<file path="config.mk">
export PLATFORM = ihp-sg13g2
export DESIGN_NAME = axi_master_mem_bridge
export DESIGN_NICKNAME = d
export VERILOG_FILES = /design/src/rtl/axi_master_mem_bridge.sv
export SDC_FILE = /design/constraint.sdc
export NUM_CORES = 1
export LEC_CHECK = 0
export BUFFER_PORTS_ARGS = -buffer_cell sg13g2_buf_2
export CAP_MARGIN = 20
export CORE_MARGIN = 20
export CORE_UTILIZATION = 41
export CTS_BUF_LIST = sg13g2_buf_8
export DETAILED_ROUTE_END_ITERATION = 8
export PLACE_DENSITY_LB_ADDON = 0.12
export SLEW_MARGIN = 20
export SYNTH_ARGS = -nofsm -noshare
export SYNTH_HDL_FRONTEND = slang
export SYNTH_SLANG_ARGS = --single-unit
export TNS_END_PERCENT = 100
</file>
<file path="constraint.sdc">
create_clock -name clk -period 2.2 [get_ports clk]
set_clock_uncertainty 0.15 [all_clocks]
set_input_delay 0.22 -clock clk [delete_from_list [all_inputs] [get_ports clk]]
set_output_delay 0.22 -clock clk [all_outputs]
set_load 0.03 [all_outputs]
</file>
<file path="src/rtl/axi_master_mem_bridge.sv">
// axi_master_mem_bridge: memory-port (req/gnt/r_valid) to AXI4 master bridge.
// One single-beat AXI4 burst per granted access, one access outstanding.
// Optional feature macro MEM2AXI_ADDR_CHECK_EN: when defined, requests outside
// [ADDR_ST, ADDR_END) are answered locally with an error and no AXI traffic.
// Handshake rule: a transfer happens on a rising clk edge where valid && ready;
// a valid never depends combinationally on its ready, and its payload stays
// stable while valid is high.
module axi_master_mem_bridge #(
  parameter int AXI_ID_WIDTH   = 1,
  parameter int AXI_DATA_WIDTH = 32,
  parameter int AXI_ADDR_WIDTH = 32,
  parameter int AXI_USER_WIDTH = 10,
  parameter int AXI_ID         = 0,
  parameter logic [AXI_ADDR_WIDTH-1:0] ADDR_ST  = 'h0,
  parameter logic [AXI_ADDR_WIDTH-1:0] ADDR_END = 'h400
) (
  input  logic                        clk,
  input  logic                        rst,
  input  logic                        data_req_i,
  input  logic [AXI_ADDR_WIDTH-1:0]   data_add_i,
  input  logic                        data_wen_i,
  input  logic [AXI_DATA_WIDTH-1:0]   data_wdata_i,
  input  logic [AXI_DATA_WIDTH/8-1:0] data_be_i,
  output logic                        data_gnt_o,
  output logic                        data_r_valid_o,
  output logic [AXI_DATA_WIDTH-1:0]   data_r_rdata_o,
  output logic                        err_o,
  output logic [AXI_ID_WIDTH-1:0]     awid,
  output logic [AXI_ADDR_WIDTH-1:0]   awaddr,
  output logic [7:0]                  awlen,
  output logic [2:0]                  awsize,
  output logic [1:0]                  awburst,
  output logic                        awlock,
  output logic [3:0]                  awcache,
  output logic [2:0]                  awprot,
  output logic [3:0]                  awqos,
  output logic [3:0]                  awregion,
  output logic [AXI_USER_WIDTH-1:0]   awuser,
  output logic                        awvalid,
  input  logic                        awready,
  output logic [AXI_ID_WIDTH-1:0]     wid,
  output logic [AXI_DATA_WIDTH-1:0]   wdata,
  output logic [AXI_DATA_WIDTH/8-1:0] wstrb,
  output logic                        wlast,
  output logic [AXI_USER_WIDTH-1:0]   wuser,
  output logic                        wvalid,
  input  logic                        wready,
  input  logic [AXI_ID_WIDTH-1:0]     bid,
  input  logic [1:0]                  bresp,
  input  logic                        bvalid,
  output logic                        bready,
  output logic [AXI_ID_WIDTH-1:0]     arid,
  output logic [AXI_ADDR_WIDTH-1:0]   araddr,
  output logic [7:0]                  arlen,
  output logic [2:0]                  arsize,
  output logic [1:0]                  arburst,
  output logic                        arlock,
  output logic [3:0]                  arcache,
  output logic [2:0]                  arprot,
  output logic [3:0]                  arqos,
  output logic [3:0]                  arregion,
  output logic [AXI_USER_WIDTH-1:0]   aruser,
  output logic                        arvalid,
  input  logic                        arready,
  input  logic [AXI_ID_WIDTH-1:0]     rid,
  input  logic [AXI_DATA_WIDTH-1:0]   rdata,
  input  logic [1:0]                  rresp,
  input  logic                        rlast,
  input  logic                        rvalid,
  output logic                        rready,
  output logic [2:0]                  dbg_state
);

  typedef enum logic [2:0] {
    IDLE    = 3'd0,
    WR_REQ  = 3'd1,
    WR_RESP = 3'd2,
    RD_REQ  = 3'd3,
    RD_DATA = 3'd4
  } state_t;

  localparam int BYTES = AXI_DATA_WIDTH / 8;
  localparam int OFF   = $clog2(BYTES);
  localparam logic [AXI_ADDR_WIDTH-1:0] ADDR_MASK =
    ~((AXI_ADDR_WIDTH'(1) << OFF) - AXI_ADDR_WIDTH'(1));
  localparam logic [AXI_DATA_WIDTH-1:0] ERR_DATA = AXI_DATA_WIDTH'(32'hDEAD_BEEF);

  state_t                      state;
  logic [AXI_ADDR_WIDTH-1:0]   addr_q;
  logic [AXI_DATA_WIDTH-1:0]   wdata_q;
  logic [AXI_DATA_WIDTH/8-1:0] be_q;
  logic                        addr_ok;
  logic                        unused_ok;

  // Window check on the raw request address; always in range when the check is off.
`ifdef MEM2AXI_ADDR_CHECK_EN
  assign addr_ok = (data_add_i >= ADDR_ST) && (data_add_i < ADDR_END);
`else
  assign addr_ok = 1'b1;
`endif

  // Response IDs and rlast carry nothing useful for a single-beat, single-ID master.
  assign unused_ok = ^{bid, rid, rlast, ADDR_ST, ADDR_END};

  // Grant is only possible while idle, so a new access can overlap the previous completion pulse.
  assign data_gnt_o = (state == IDLE) && data_req_i;
  assign dbg_state  = state;

  // Fixed AXI attributes: single beat, full-width, INCR, no user/qos/cache hints.
  assign awid     = AXI_ID_WIDTH'(AXI_ID);
  assign awaddr   = addr_q;
  assign awlen    = 8'd0;
  assign awsize   = 3'(OFF);
  assign awburst  = 2'b01;
  assign awlock   = 1'b0;
  assign awcache  = 4'd0;
  assign awprot   = 3'd0;
  assign awqos    = 4'd0;
  assign awregion = 4'd0;
  assign awuser   = '0;
  assign wid      = AXI_ID_WIDTH'(AXI_ID);
  assign wdata    = wdata_q;
  assign wstrb    = be_q;
  assign wlast    = 1'b1;
  assign wuser    = '0;
  assign arid     = AXI_ID_WIDTH'(AXI_ID);
  assign araddr   = addr_q;
  assign arlen    = 8'd0;
  assign arsize   = 3'(OFF);
  assign arburst  = 2'b01;
  assign arlock   = 1'b0;
  assign arcache  = 4'd0;
  assign arprot   = 3'd0;
  assign arqos    = 4'd0;
  assign arregion = 4'd0;
  assign aruser   = '0;

  // Access FSM with registered valids/readies, completion pulse, read data and sticky error.
  always_ff @(posedge clk or posedge rst) begin
    if (rst) begin
      state          <= IDLE;
      addr_q         <= '0;
      wdata_q        <= '0;
      be_q           <= '0;
      awvalid        <= 1'b0;
      wvalid         <= 1'b0;
      bready         <= 1'b0;
      arvalid        <= 1'b0;
      rready         <= 1'b0;
      data_r_valid_o <= 1'b0;
      data_r_rdata_o <= '0;
      err_o          <= 1'b0;
    end else begin
      data_r_valid_o <= 1'b0;
      case (state)
        IDLE: begin
          if (data_req_i) begin
            if (addr_ok) begin
              // Direction is carried by the next state, so wen needs no separate register.
              addr_q  <= data_add_i & ADDR_MASK;
              wdata_q <= data_wdata_i;
              be_q    <= data_be_i;
              if (data_wen_i) begin
                awvalid <= 1'b1;
                wvalid  <= 1'b1;
                state   <= WR_REQ;
              end else begin
                arvalid <= 1'b1;
                state   <= RD_REQ;
              end
            end else begin
              data_r_valid_o <= 1'b1;
              data_r_rdata_o <= ERR_DATA;
              err_o          <= 1'b1;
            end
          end
        end
        WR_REQ: begin
          if (awready) awvalid <= 1'b0;
          if (wready)  wvalid  <= 1'b0;
          // Both channels done now or earlier (same-cycle completion included).
          if ((!awvalid || awready) && (!wvalid || wready)) begin
            bready <= 1'b1;
            state  <= WR_RESP;
          end
        end
        WR_RESP: begin
          if (bvalid) begin
            bready         <= 1'b0;
            data_r_valid_o <= 1'b1;
            data_r_rdata_o <= '0;
            if (bresp != 2'b00) err_o <= 1'b1;
            state          <= IDLE;
          end
        end
        RD_REQ: begin
          if (arready) begin
            arvalid <= 1'b0;
            rready  <= 1'b1;
            state   <= RD_DATA;
          end
        end
        RD_DATA: begin
          if (rvalid) begin
            rready         <= 1'b0;
            data_r_valid_o <= 1'b1;
            data_r_rdata_o <= rdata;
            if (rresp != 2'b00) err_o <= 1'b1;
            state          <= IDLE;
          end
        end
        default: state <= IDLE;
      endcase
    end
  end

endmodule

</file>
==> qor.csv, run 1 <==
metric;value;unit
status;finished, violations left;
violated checks;max-fanout violations;
Detail Placement HPWL;19.4;mm
Hold Crit Class;in -> reg;
Peak supply drop;8.22;mV
Worst-Skew Late Latency;0.23;ns
Via density;4.88;
Die X;187;um
worst-case clock buffer depth;2;
CTS Root Cell;buf_8;
DRT iter0 DRCs;153;
Final Core Density;56.1;%
IO Count;351;
per-cell routed wire length;30.4;um
Fin Setup TNS;0;ns
DR pass1 iterations;4;
Worst EP arrival;1.48;ns
DIE AREA;35100;um2
share of cells above drive strength 1;36.0;%
max-fanout violation count;1;
mean area per synthesized cell;18.8;um2
post-CTS setup repair buffer count;0;
Cell Area, Synth;8890;um2
min Tclk post-route;1.53;ns
DR DRC count;0;
Tcrit/Tclk final;69.6;%
worst-margin pin slew;0.238;ns
Starting Density;42.1;%
critical-path maximum fanout;8;
GP Congestion;0.632;
Setup violations, final;0;
fin cells;761;
RSZ-0062 raised after global routing;false;
Critical Setup Path Class;reg -> reg;
# port buffers;249;
Max Cap Violations;0;
Num Clock Sinks;108;
GRT overflow;0;
headroom to the max-slew limit;90.5;%
setup slack, reg-to-reg;0.67;ns
largest net degree at the start of global routing;17;
Primary FF master, synth;dfrbpq_1;
first-pass GRT wire length;33.7;mm
post-CTS sizing;0;
Core Box Area;21100;um2
CP Launch Type;flip-flop;
vias in the first global route;4239;
Distinct cells, synth;27;
die height;187;um
Synth Register Bits;108;
Routed WL;23.1;mm
Fmax;0.653;GHz
vias;3714;
cell area power density;748;nW/um2
Worst-path clk slew;0.03;ns
area growth from synthesis to layout;33.1;%
CP required;2.15;ns
commonest non-fill, non-tap cell in the layout;buf_2;
Pleak;658;nW
antenna viol nets, final;0;
synth warn;1;
final hold vios;0;
Diodes inserted;0;
nets;875;
Tot GR Track Use;8.71;%
most frequent cells in the layout;252 x buf_2, 108 x dfrbpq_1, 91 x tielo;
# rows;38;
Post-CTS Hold Buffers;20;
TritonCTS clock tree;done;
H-tree level count;4;
initial antenna violation count;0;
Pins Over Slew Limit;0;
Placed Cells;719;
register area share after synthesis;59.5;%
num tapcells;0;
TritonCTS Buffers;17;
endpoint class of the critical path;flip-flop;
cell count after synthesis;473;
Yosys cell counts, types with 2 or more instances:
master / instances / area share (%)
buf_1: 131 / 11
dfrbpq_1: 108 / 60
mux2_1: 68 / 14
inv_1: 39 / 2.4
o21ai_1: 39 / 4.0
nand3_1: 33 / 3.4
buf_2: 9 / 0.92
nand2_1: 8 / 0.65
nor2_1: 6 / 0.49
a21oi_1: 4 / 0.41
buf_4: 4 / 0.65
nand2b_1: 4 / 0.41
and2_1: 2 / 0.20
buf_8: 2 / 0.53
nand3b_1: 2 / 0.29
nor2b_1: 2 / 0.20
nor3_1: 2 / 0.20
critical path, cell delays in order, from the launching register on:
cell and delay [ns]:
dfrbpq_1 0.22, buf_1 0.17, nand3b_1 0.13, a21oi_2 0.17
buf_1 0.20, buf_1 0.18, nand3_1 0.14, o21ai_1 0.06
layout make-up:
type                       count  area, um2
sequential                   108       5290
inverter                      39        214
timing repair buffer         319       2970
multi-input combinational    178       2240
clock buffer                  17        401
clock inverter                 4       21.8
tie                           96        697
fill                        1146       9270
cell families after synthesis:
logic type	after synthesis	synth area share (%)
other	2	0.163
buffers and inverters	185	15.2
multiplexers	68	13.9
AND/OR/NAND/NOR	63	6.29
AO/OA/AOI/OAI	47	4.98
flip-flops	108	59.5
stage by stage:
stage / power, mW / instance area [um2] / setup WS, ns / hold slack [ns]
2_1_floorplan: 6.63 / 9570 / 0.677 / 0.151
3_3_place_gp: 7.79 / 11100 / 0.699 / 0.126
3_5_place_dp: 7.82 / 11100 / 0.679 / 0.130
4_1_cts: 8.90 / 11800 / 0.638 / 0.00299
5_1_grt: 9.25 / 11800 / 0.537 / 0.00506
6_report: 8.84 / 11800 / 0.669 / 0.0131
power by group:
part           internal (mW)  switching [mW]
Sequential              3.94           0.350
Combinational           1.35            2.17
Clock                  0.569           0.467
flip-flops by register name (all words and copies together), names as in the netlist:
register        flops
araddr             30
arvalid             1
awvalid             1
bready              1
data_r_rdata_o     32
data_r_valid_o      1
dbg_state           3
err_o               1
rready              1
wdata              32
wstrb               4
wvalid              1
layer usage:
metal,GRT usage (%),up-vias,wire [um]
Metal1,-,1985,-
Metal2,20.3,1679,11600
Metal3,15.0,46,11200
Metal4,0.190,4,243
Metal5,0,-,21
worst paths after layout:
kind | start | end | cells after the start
min in group asynchronous | rst | data_r_rdata_o[24]$_DFFE_PP0P_ | 2
setup reg to reg | dbg_state[1]$_DFFE_PP0P_ | data_r_rdata_o[6]$_DFFE_PP0P_ | 7
hold reg to reg | err_o$_DFFE_PP0P_ | err_o$_DFFE_PP0P_ | 1
hold / removal | rvalid | dbg_state[2]$_DFFE_PP0P_ | 2
setup / recovery | dbg_state[1]$_DFFE_PP0P_ | data_r_rdata_o[6]$_DFFE_PP0P_ | 7
max in group asynchronous | rst | dbg_state[2]$_DFFE_PP0P_ | 4
Power figures use the tool's default switching activity.
==> inputs of run 2 (changes only) <==
--- a/config.mk
+++ b/config.mk
@@ -8,7 +8,7 @@
 export BUFFER_PORTS_ARGS = -buffer_cell sg13g2_buf_2
 export CAP_MARGIN = 20
 export CORE_MARGIN = 20
-export CORE_UTILIZATION = 41
+export CORE_UTILIZATION = 45
 export CTS_BUF_LIST = sg13g2_buf_8
 export DETAILED_ROUTE_END_ITERATION = 8
 export PLACE_DENSITY_LB_ADDON = 0.12
==> constraint.sdc (replaced) <==
create_clock -name clk -period 1.6 [get_ports clk]
set_clock_uncertainty 0.15 [all_clocks]
set_input_delay 0.16 -clock clk [delete_from_list [all_inputs] [get_ports clk]]
set_output_delay 0.16 -clock clk [all_outputs]
set_load 0.03 [all_outputs]
==> run 2 against run 1 <==
The run still ends with max-fanout violations unresolved. Total power is 40% higher. Final cell count is 12% higher. Global-route usage rose by 1.5 points. Combinational power is 44% higher. Utilization is 14 points higher. Sequential power is 38% higher. Critical endpoint is now dbg_state[2]$_DFFE_PP0P_. Largest cell class unchanged.
==> qor.csv, run 2 (same netlist as run 1, synthesis figures left out) <==
metric;value;unit;change
Diodes inserted;0;;unchanged
Fmax;0.673;GHz;+3.0%
per-cell routed wire length;29.8;um;-1.8%
RSZ-0062 raised after global routing;false;;
Seq pwr share;47.8;%;-0.7 points
vias;4209;;+13%
num tapcells;0;;unchanged
Cell Int Power;8.23;mW;+41%
max-fanout violation count;1;;unchanged
Die X;181;um;-3.6%
worst reg2reg path depth;5;;-2
DR DRC count;0;;unchanged
CP Launch Type;flip-flop;;
antenna viol nets, final;0;;unchanged
Tot GR Track Use;10.2;%;+1.5 points
Pins Over Slew Limit;0;;unchanged
endpoint class of the critical path;flip-flop;;
DIE AREA;32600;um2;-7.0%
die height;181;um;-3.6%
Metal4 wire length;233;um;-4.1%
commonest non-fill, non-tap cell in the layout;buf_2;;
first-pass GRT wire length;36.6;mm;+8.7%
wl on Metal2;13.8;mm;+19%
Core Box Area;19100;um2;-9.6%
Hold Crit Class;in -> reg;;
Detail Placement HPWL;19.1;mm;-1.1%
hold path depth;3;;+1
Worst EP arrival;1.45;ns;-0.03 ns
status;finished, violations left;;
Routed WL;25.4;mm;+10%
final hold vios;0;;unchanged
violated checks;max-fanout violations;;
critical-path maximum fanout;8;;unchanged
Tcrit/Tclk final;92.9;%;+23 points
Fin Setup TNS;0;ns;unchanged
Max Cap Violations;0;;unchanged
Num Clock Sinks;108;;unchanged
Post-CTS Hold Buffers;103;;+420%
TritonCTS clock tree;done;;
worst-margin pin slew;0.245;ns;+0.00712 ns
H-tree level count;4;;unchanged
vias in the first global route;4555;;+7.5%
Comb power frac;40.8;%;+1.0 points
Via density;4.93;;+1.1%
post-CTS sizing;0;;unchanged
GRT overflow;0;;unchanged
DRT iter0 DRCs;164;;+7.2%
Starting Density;46.6;%;+4.5 points
Worst-path clk slew;0.03;ns;about the same
headroom to the max-slew limit;90.2;%;-0.28 points
# rows;36;;-5.3%
most frequent cells in the layout;255 x buf_2, 108 x dfrbpq_1, 103 x dlygate4sd3_1;;
worst hold margin;0.0179;ns;+0.00479 ns
Sw Ratio;33.7;%;-0.042 points
nets;967;;+11%
worst-case clock buffer depth;2;;unchanged
Worst-Skew Late Latency;0.23;ns;about the same
Critical Setup Path Class;reg -> reg;;
initial antenna violation count;0;;unchanged
largest net degree at the start of global routing;17;;unchanged
DR pass1 iterations;4;;unchanged
area growth from synthesis to layout;49.7;%;
Setup violations, final;0;;unchanged
CP required;1.56;ns;-0.59 ns
CTS Root Cell;buf_8;;
IO Count;351;;unchanged
min Tclk post-route;1.49;ns;-0.0450 ns
cell area power density;933;nW/um2;+25%
Pleak;483;nW;-27%
Peak supply drop;7.54;mV;-8.2%
net switching power;4.19;mW;+40%
GP Congestion;0.636;;+0.62%
clock share of power;11.4;%;-0.3 points
TritonCTS Buffers;17;;unchanged
share of cells above drive strength 1;32.9;%;-3.1 points
# port buffers;249;;unchanged
Metal3 Wirelength;11.4;mm;+1.2%
post-CTS setup repair buffer count;0;;unchanged
-- run 2: cell count changes in the layout (fill, tap and decap cells not counted) --
cell           previous run  this run
buf_1                    45        48
buf_8                    17        21
buf_2                   252       255
dlygate4sd3_1            21       103
-- run 2: layer usage --
layer,part of all wire [%],vias up,GRT usage [%]
Metal5,0.028,-,0
Metal3,45,58,16.3
Metal1,-,2175,-
Metal4,0.92,2,0.137
Metal2,54,1974,25.4
-- run 2: area by class of cell --
cell class	count	area, um2
clock buffers	17	401
clock inverters	4	21.8
fillers	836	5760
inverters	39	214
multi-input cells	178	2240
flip-flops and latches	108	5290
tie cells	96	697
repair buffers	411	4450
-- run 2: per-stage QoR --
stage / util [%] / power, mW / setup slack [ns] / instance area (um2) / std cells
6_report: 69.8 / 12.4 / 0.114 / 13300 / 853
3_3_place_gp: 58.6 / 10.8 / 0.291 / 11200 / 725
3_5_place_dp: 58.8 / 10.8 / 0.130 / 11200 / 729
2_1_floorplan: - / 9.12 / 0.137 / 9570 / 567
4_1_cts: 69.8 / 12.4 / 0.114 / 13300 / 853
5_1_grt: 69.8 / 12.9 / 0.0141 / 13300 / 853
-- run 2: power groups by stage --
stage	Sequential (mW)	Clock, mW	Combinational, mW
after floorplan	7.01	0	2.11
after global placement	5.93	0	4.83
after detailed placement	5.95	0	4.88
after CTS	5.93	1.46	5.05
after global routing	6.04	1.54	5.37
final	5.94	1.41	5.08
-- run 2: final timing paths --
check / start / endpoint / slack, ns
setup reg to reg: dbg_state[0]$_DFFE_PP0P_ / dbg_state[2]$_DFFE_PP0P_ / 0.11
hold reg to reg: err_o$_DFFE_PP0P_ / err_o$_DFFE_PP0P_ / 0.13
setup / recovery: dbg_state[0]$_DFFE_PP0P_ / dbg_state[2]$_DFFE_PP0P_ / 0.11
hold / removal: data_wen_i / arvalid$_DFFE_PP0P_ / 0.02
max in group asynchronous: rst / data_r_rdata_o[18]$_DFFE_PP0P_ / 0.78
min in group asynchronous: rst / wdata[1]$_DFFE_PP0P_ / 0.05
-- run 2: critical path, stage by stage (launching register included) --
cell,delay (ns)
dfrbpq_1,0.25
buf_1,0.18
nor2b_1,0.18
nand3_1,0.15
o21ai_1,0.07
dlygate4sd3_1,0.39
==> inputs of run 3 (changes only) <==
--- a/config.mk
+++ b/config.mk
@@ -5,6 +5,7 @@
 export SDC_FILE = /design/constraint.sdc
 export NUM_CORES = 1
 export LEC_CHECK = 0
+export ABC_AREA = 1
 export BUFFER_PORTS_ARGS = -buffer_cell sg13g2_buf_2
 export CAP_MARGIN = 20
 export CORE_MARGIN = 20
==> run 3 against run 2 <==
The flow still finishes with violations (max-fanout violations). First-iteration DRC count shrank 24%. Sequential power is essentially flat. Design area decreased by 1.7%. Critical path type is now reg -> out. Critical endpoint is now data_gnt_o.
==> qor.csv, run 3 <==
metric;value;unit;change
status;finished, violations left;;
violated checks;max-fanout violations;;
area growth from synthesis to layout;43.8;%;
Synth Register Bits;108;;unchanged
die height;182;um;+0.91%
Setup violations, final;0;;unchanged
Die X;182;um;+0.91%
Detail Placement HPWL;19.3;mm;+0.94%
Peak supply drop;18.4;mV;+140%
Primary FF master, synth;dfrbpq_1;;
vias in the first global route;4408;;-3.2%
GP Congestion;0.611;;-3.9%
worst-margin pin slew;0.229;ns;-0.0165 ns
Synth area leaders;dfrbpq_1 58%, mux2_1 13%, buf_1 10%;;
Power Total;12.5;mW;+0.97%
min Tclk post-route;1.50;ns;+0.0116 ns
IO Count;351;;unchanged
max-fanout violation count;1;;unchanged
worst slack at placement;0.145;ns;+0.0155 ns
Tcrit/Tclk final;93.6;%;+0.73 points
synth warn;1;;unchanged
Tot GR Track Use;9.80;%;-0.40 points
commonest non-fill, non-tap cell in the layout;buf_2;;
area leader, netlist;dfrbpq_1;;
initial antenna violation count;0;;unchanged
Routed WL;25.0;mm;-1.6%
DIE AREA;33200;um2;+1.8%
first-pass GRT wire length;35.5;mm;-2.9%
top-count cell post-synth;buf_1;;
crit-path leading delay family;buffers and inverters;;
per-cell routed wire length;29.1;um;-2.6%
TritonCTS clock tree;done;;
slack of the critical path;0.103;ns;-0.0116 ns
critical-path maximum fanout;8;;unchanged
Worst-path clk slew;0.03;ns;about the same
endpoint class of the critical path;output port;;
Pleak;499;nW;+3.3%
Via density;4.78;;-3.1%
Fin Setup TNS;0;ns;unchanged
Hold Crit Class;in -> reg;;
Diodes inserted;0;;unchanged
H-tree level count;4;;unchanged
DR DRC count;0;;unchanged
worst-case clock buffer depth;2;;unchanged
TritonCTS Buffers;17;;unchanged
vias;4120;;-2.1%
DR pass1 iterations;4;;unchanged
crit path cell chain;nor2_2 > nand2_1 > nor2_1 > buf_8 > buf_2 > buf_2;;
Pins Over Slew Limit;0;;unchanged
cell area power density;959;nW/um2;+2.7%
# port buffers;249;;unchanged
Cell Area, Synth;9100;um2;+2.3%
crit-path most repeated cell;buf_2;;
slowest CP cell;dfrbpq_1;;
Distinct cells, synth;18;;-33%
Num Clock Sinks;108;;unchanged
Crit path buffers/inverters;3;;+1
num tapcells;0;;unchanged
Worst EP arrival;1.19;ns;-0.26 ns
worst hold margin;0.0161;ns;-0.00184 ns
Critical Setup Path Class;reg -> out;;
Fmax;0.668;GHz;-0.78%
register area share after synthesis;58.1;%;-1.4 points
nets;976;;+0.93%
CP required;1.29;ns;-0.27 ns
Worst-Skew Late Latency;0.22;ns;about the same
synth cell count leaders;131 x buf_1, 108 x dfrbpq_1, 66 x mux2_1;;
share of cells above drive strength 1;32.9;%;about the same
CTS Root Cell;buf_8;;
GRT overflow;0;;unchanged
mean area per synthesized cell;17.6;um2;-6.2%
RSZ-0062 raised after global routing;false;;
Starting Density;47.2;%;+0.61 points
final hold vios;0;;unchanged
Max Cap Violations;0;;unchanged
CP max stage delay;0.24;ns;-0.15 ns
Core Box Area;19300;um2;+1.0%
cell count after synthesis;516;;+9.1%
DRT iter0 DRCs;125;;-24%
post-CTS setup repair buffer count;0;;unchanged
largest net degree at the start of global routing;17;;unchanged
CP Launch Type;flip-flop;;
# rows;36;;unchanged
headroom to the max-slew limit;90.9;%;+0.66 points
antenna viol nets, final;0;;unchanged
top cell type's share of synthesized area;58.1;%;-1.4 points
most frequent cells in the layout;256 x buf_2, 108 x dfrbpq_1, 91 x tielo;;
[run 3: worst paths after layout]
path                                               start                             end  slack [ns]  depth (start not counted)
worst max register to register  dbg_state[0]$_DFFE_PP0P_  data_r_rdata_o[14]$_DFFE_PP0P_        0.19                          9
max in group asynchronous                            rst           wdata[23]$_DFFE_PP0P_        0.72                          4
worst min register to register        bready$_DFFE_PP0P_              bready$_DFFE_PP0P_        0.14                          2
worst min-delay path                            rdata[1]   data_r_rdata_o[1]$_DFFE_PP0P_        0.02                          4
worst max-delay path            dbg_state[2]$_DFFE_PP0P_                      data_gnt_o        0.10                          6
min in group asynchronous                            rst          araddr[20]$_DFFE_PP0P_        0.12                          3
[run 3: repair_timing]
item	in CTS	in global routing
endpoints found under the setup margin	1	2
hold buffers	75	0
resized for setup	1	2
endpoints found under the hold margin	76	0
[run 3: routing by layer]
metal | track usage [%] | up-vias | wire length, um
Metal1 | - | 2190 | -
Metal2 | 24.7 | 1868 | 13600
Metal3 | 15.5 | 62 | 11100
Metal4 | 0.0943 | 0 | 351
Metal5 | 0 | - | 0
[run 3: where the power goes]
part | switching (mW) | total [mW] | internal, mW
registers | 0.501 | 5.94 | 5.44
clock network | 0.609 | 1.39 | 0.782
logic | 3.18 | 5.21 | 2.03
[run 3: cell type report]
class | instances | area, um2
inverter | 47 | 259
timing repair buffer | 375 | 3960
multi-input combinational | 215 | 2460
clock inverter | 4 | 21.8
sequential | 108 | 5290
tie | 96 | 697
clock buffer | 17 | 401
fill | 887 | 6190
[run 3: cell families (layout without fill, tap and decap cells)]
kind of cell	Yosys count	after routing	share of synthesized area [%]
other cells	2	96	0.160
flops	108	108	58.1
buf+inv	191	443	14.7
compound gates	41	41	4.15
mux	66	66	13.2
simple gates	108	108	9.67
[run 3: worst register-to-register path: cells and delay by family, from the launching register on]
kind / cells / stage delay [ns]
buf+inv: 4 / 0.48
simple gates: 4 / 0.37
flops: 1 / 0.23
compound gates: 1 / 0.04
[run 3: per-stage QoR]
step	instance area [um2]	std cells	utilization, %
floorplan	9780	610	-
global placement	11400	766	59.3
detailed placement	11400	766	59.3
CTS	13100	862	67.9
global route	13100	862	67.9
finish	13100	862	67.9
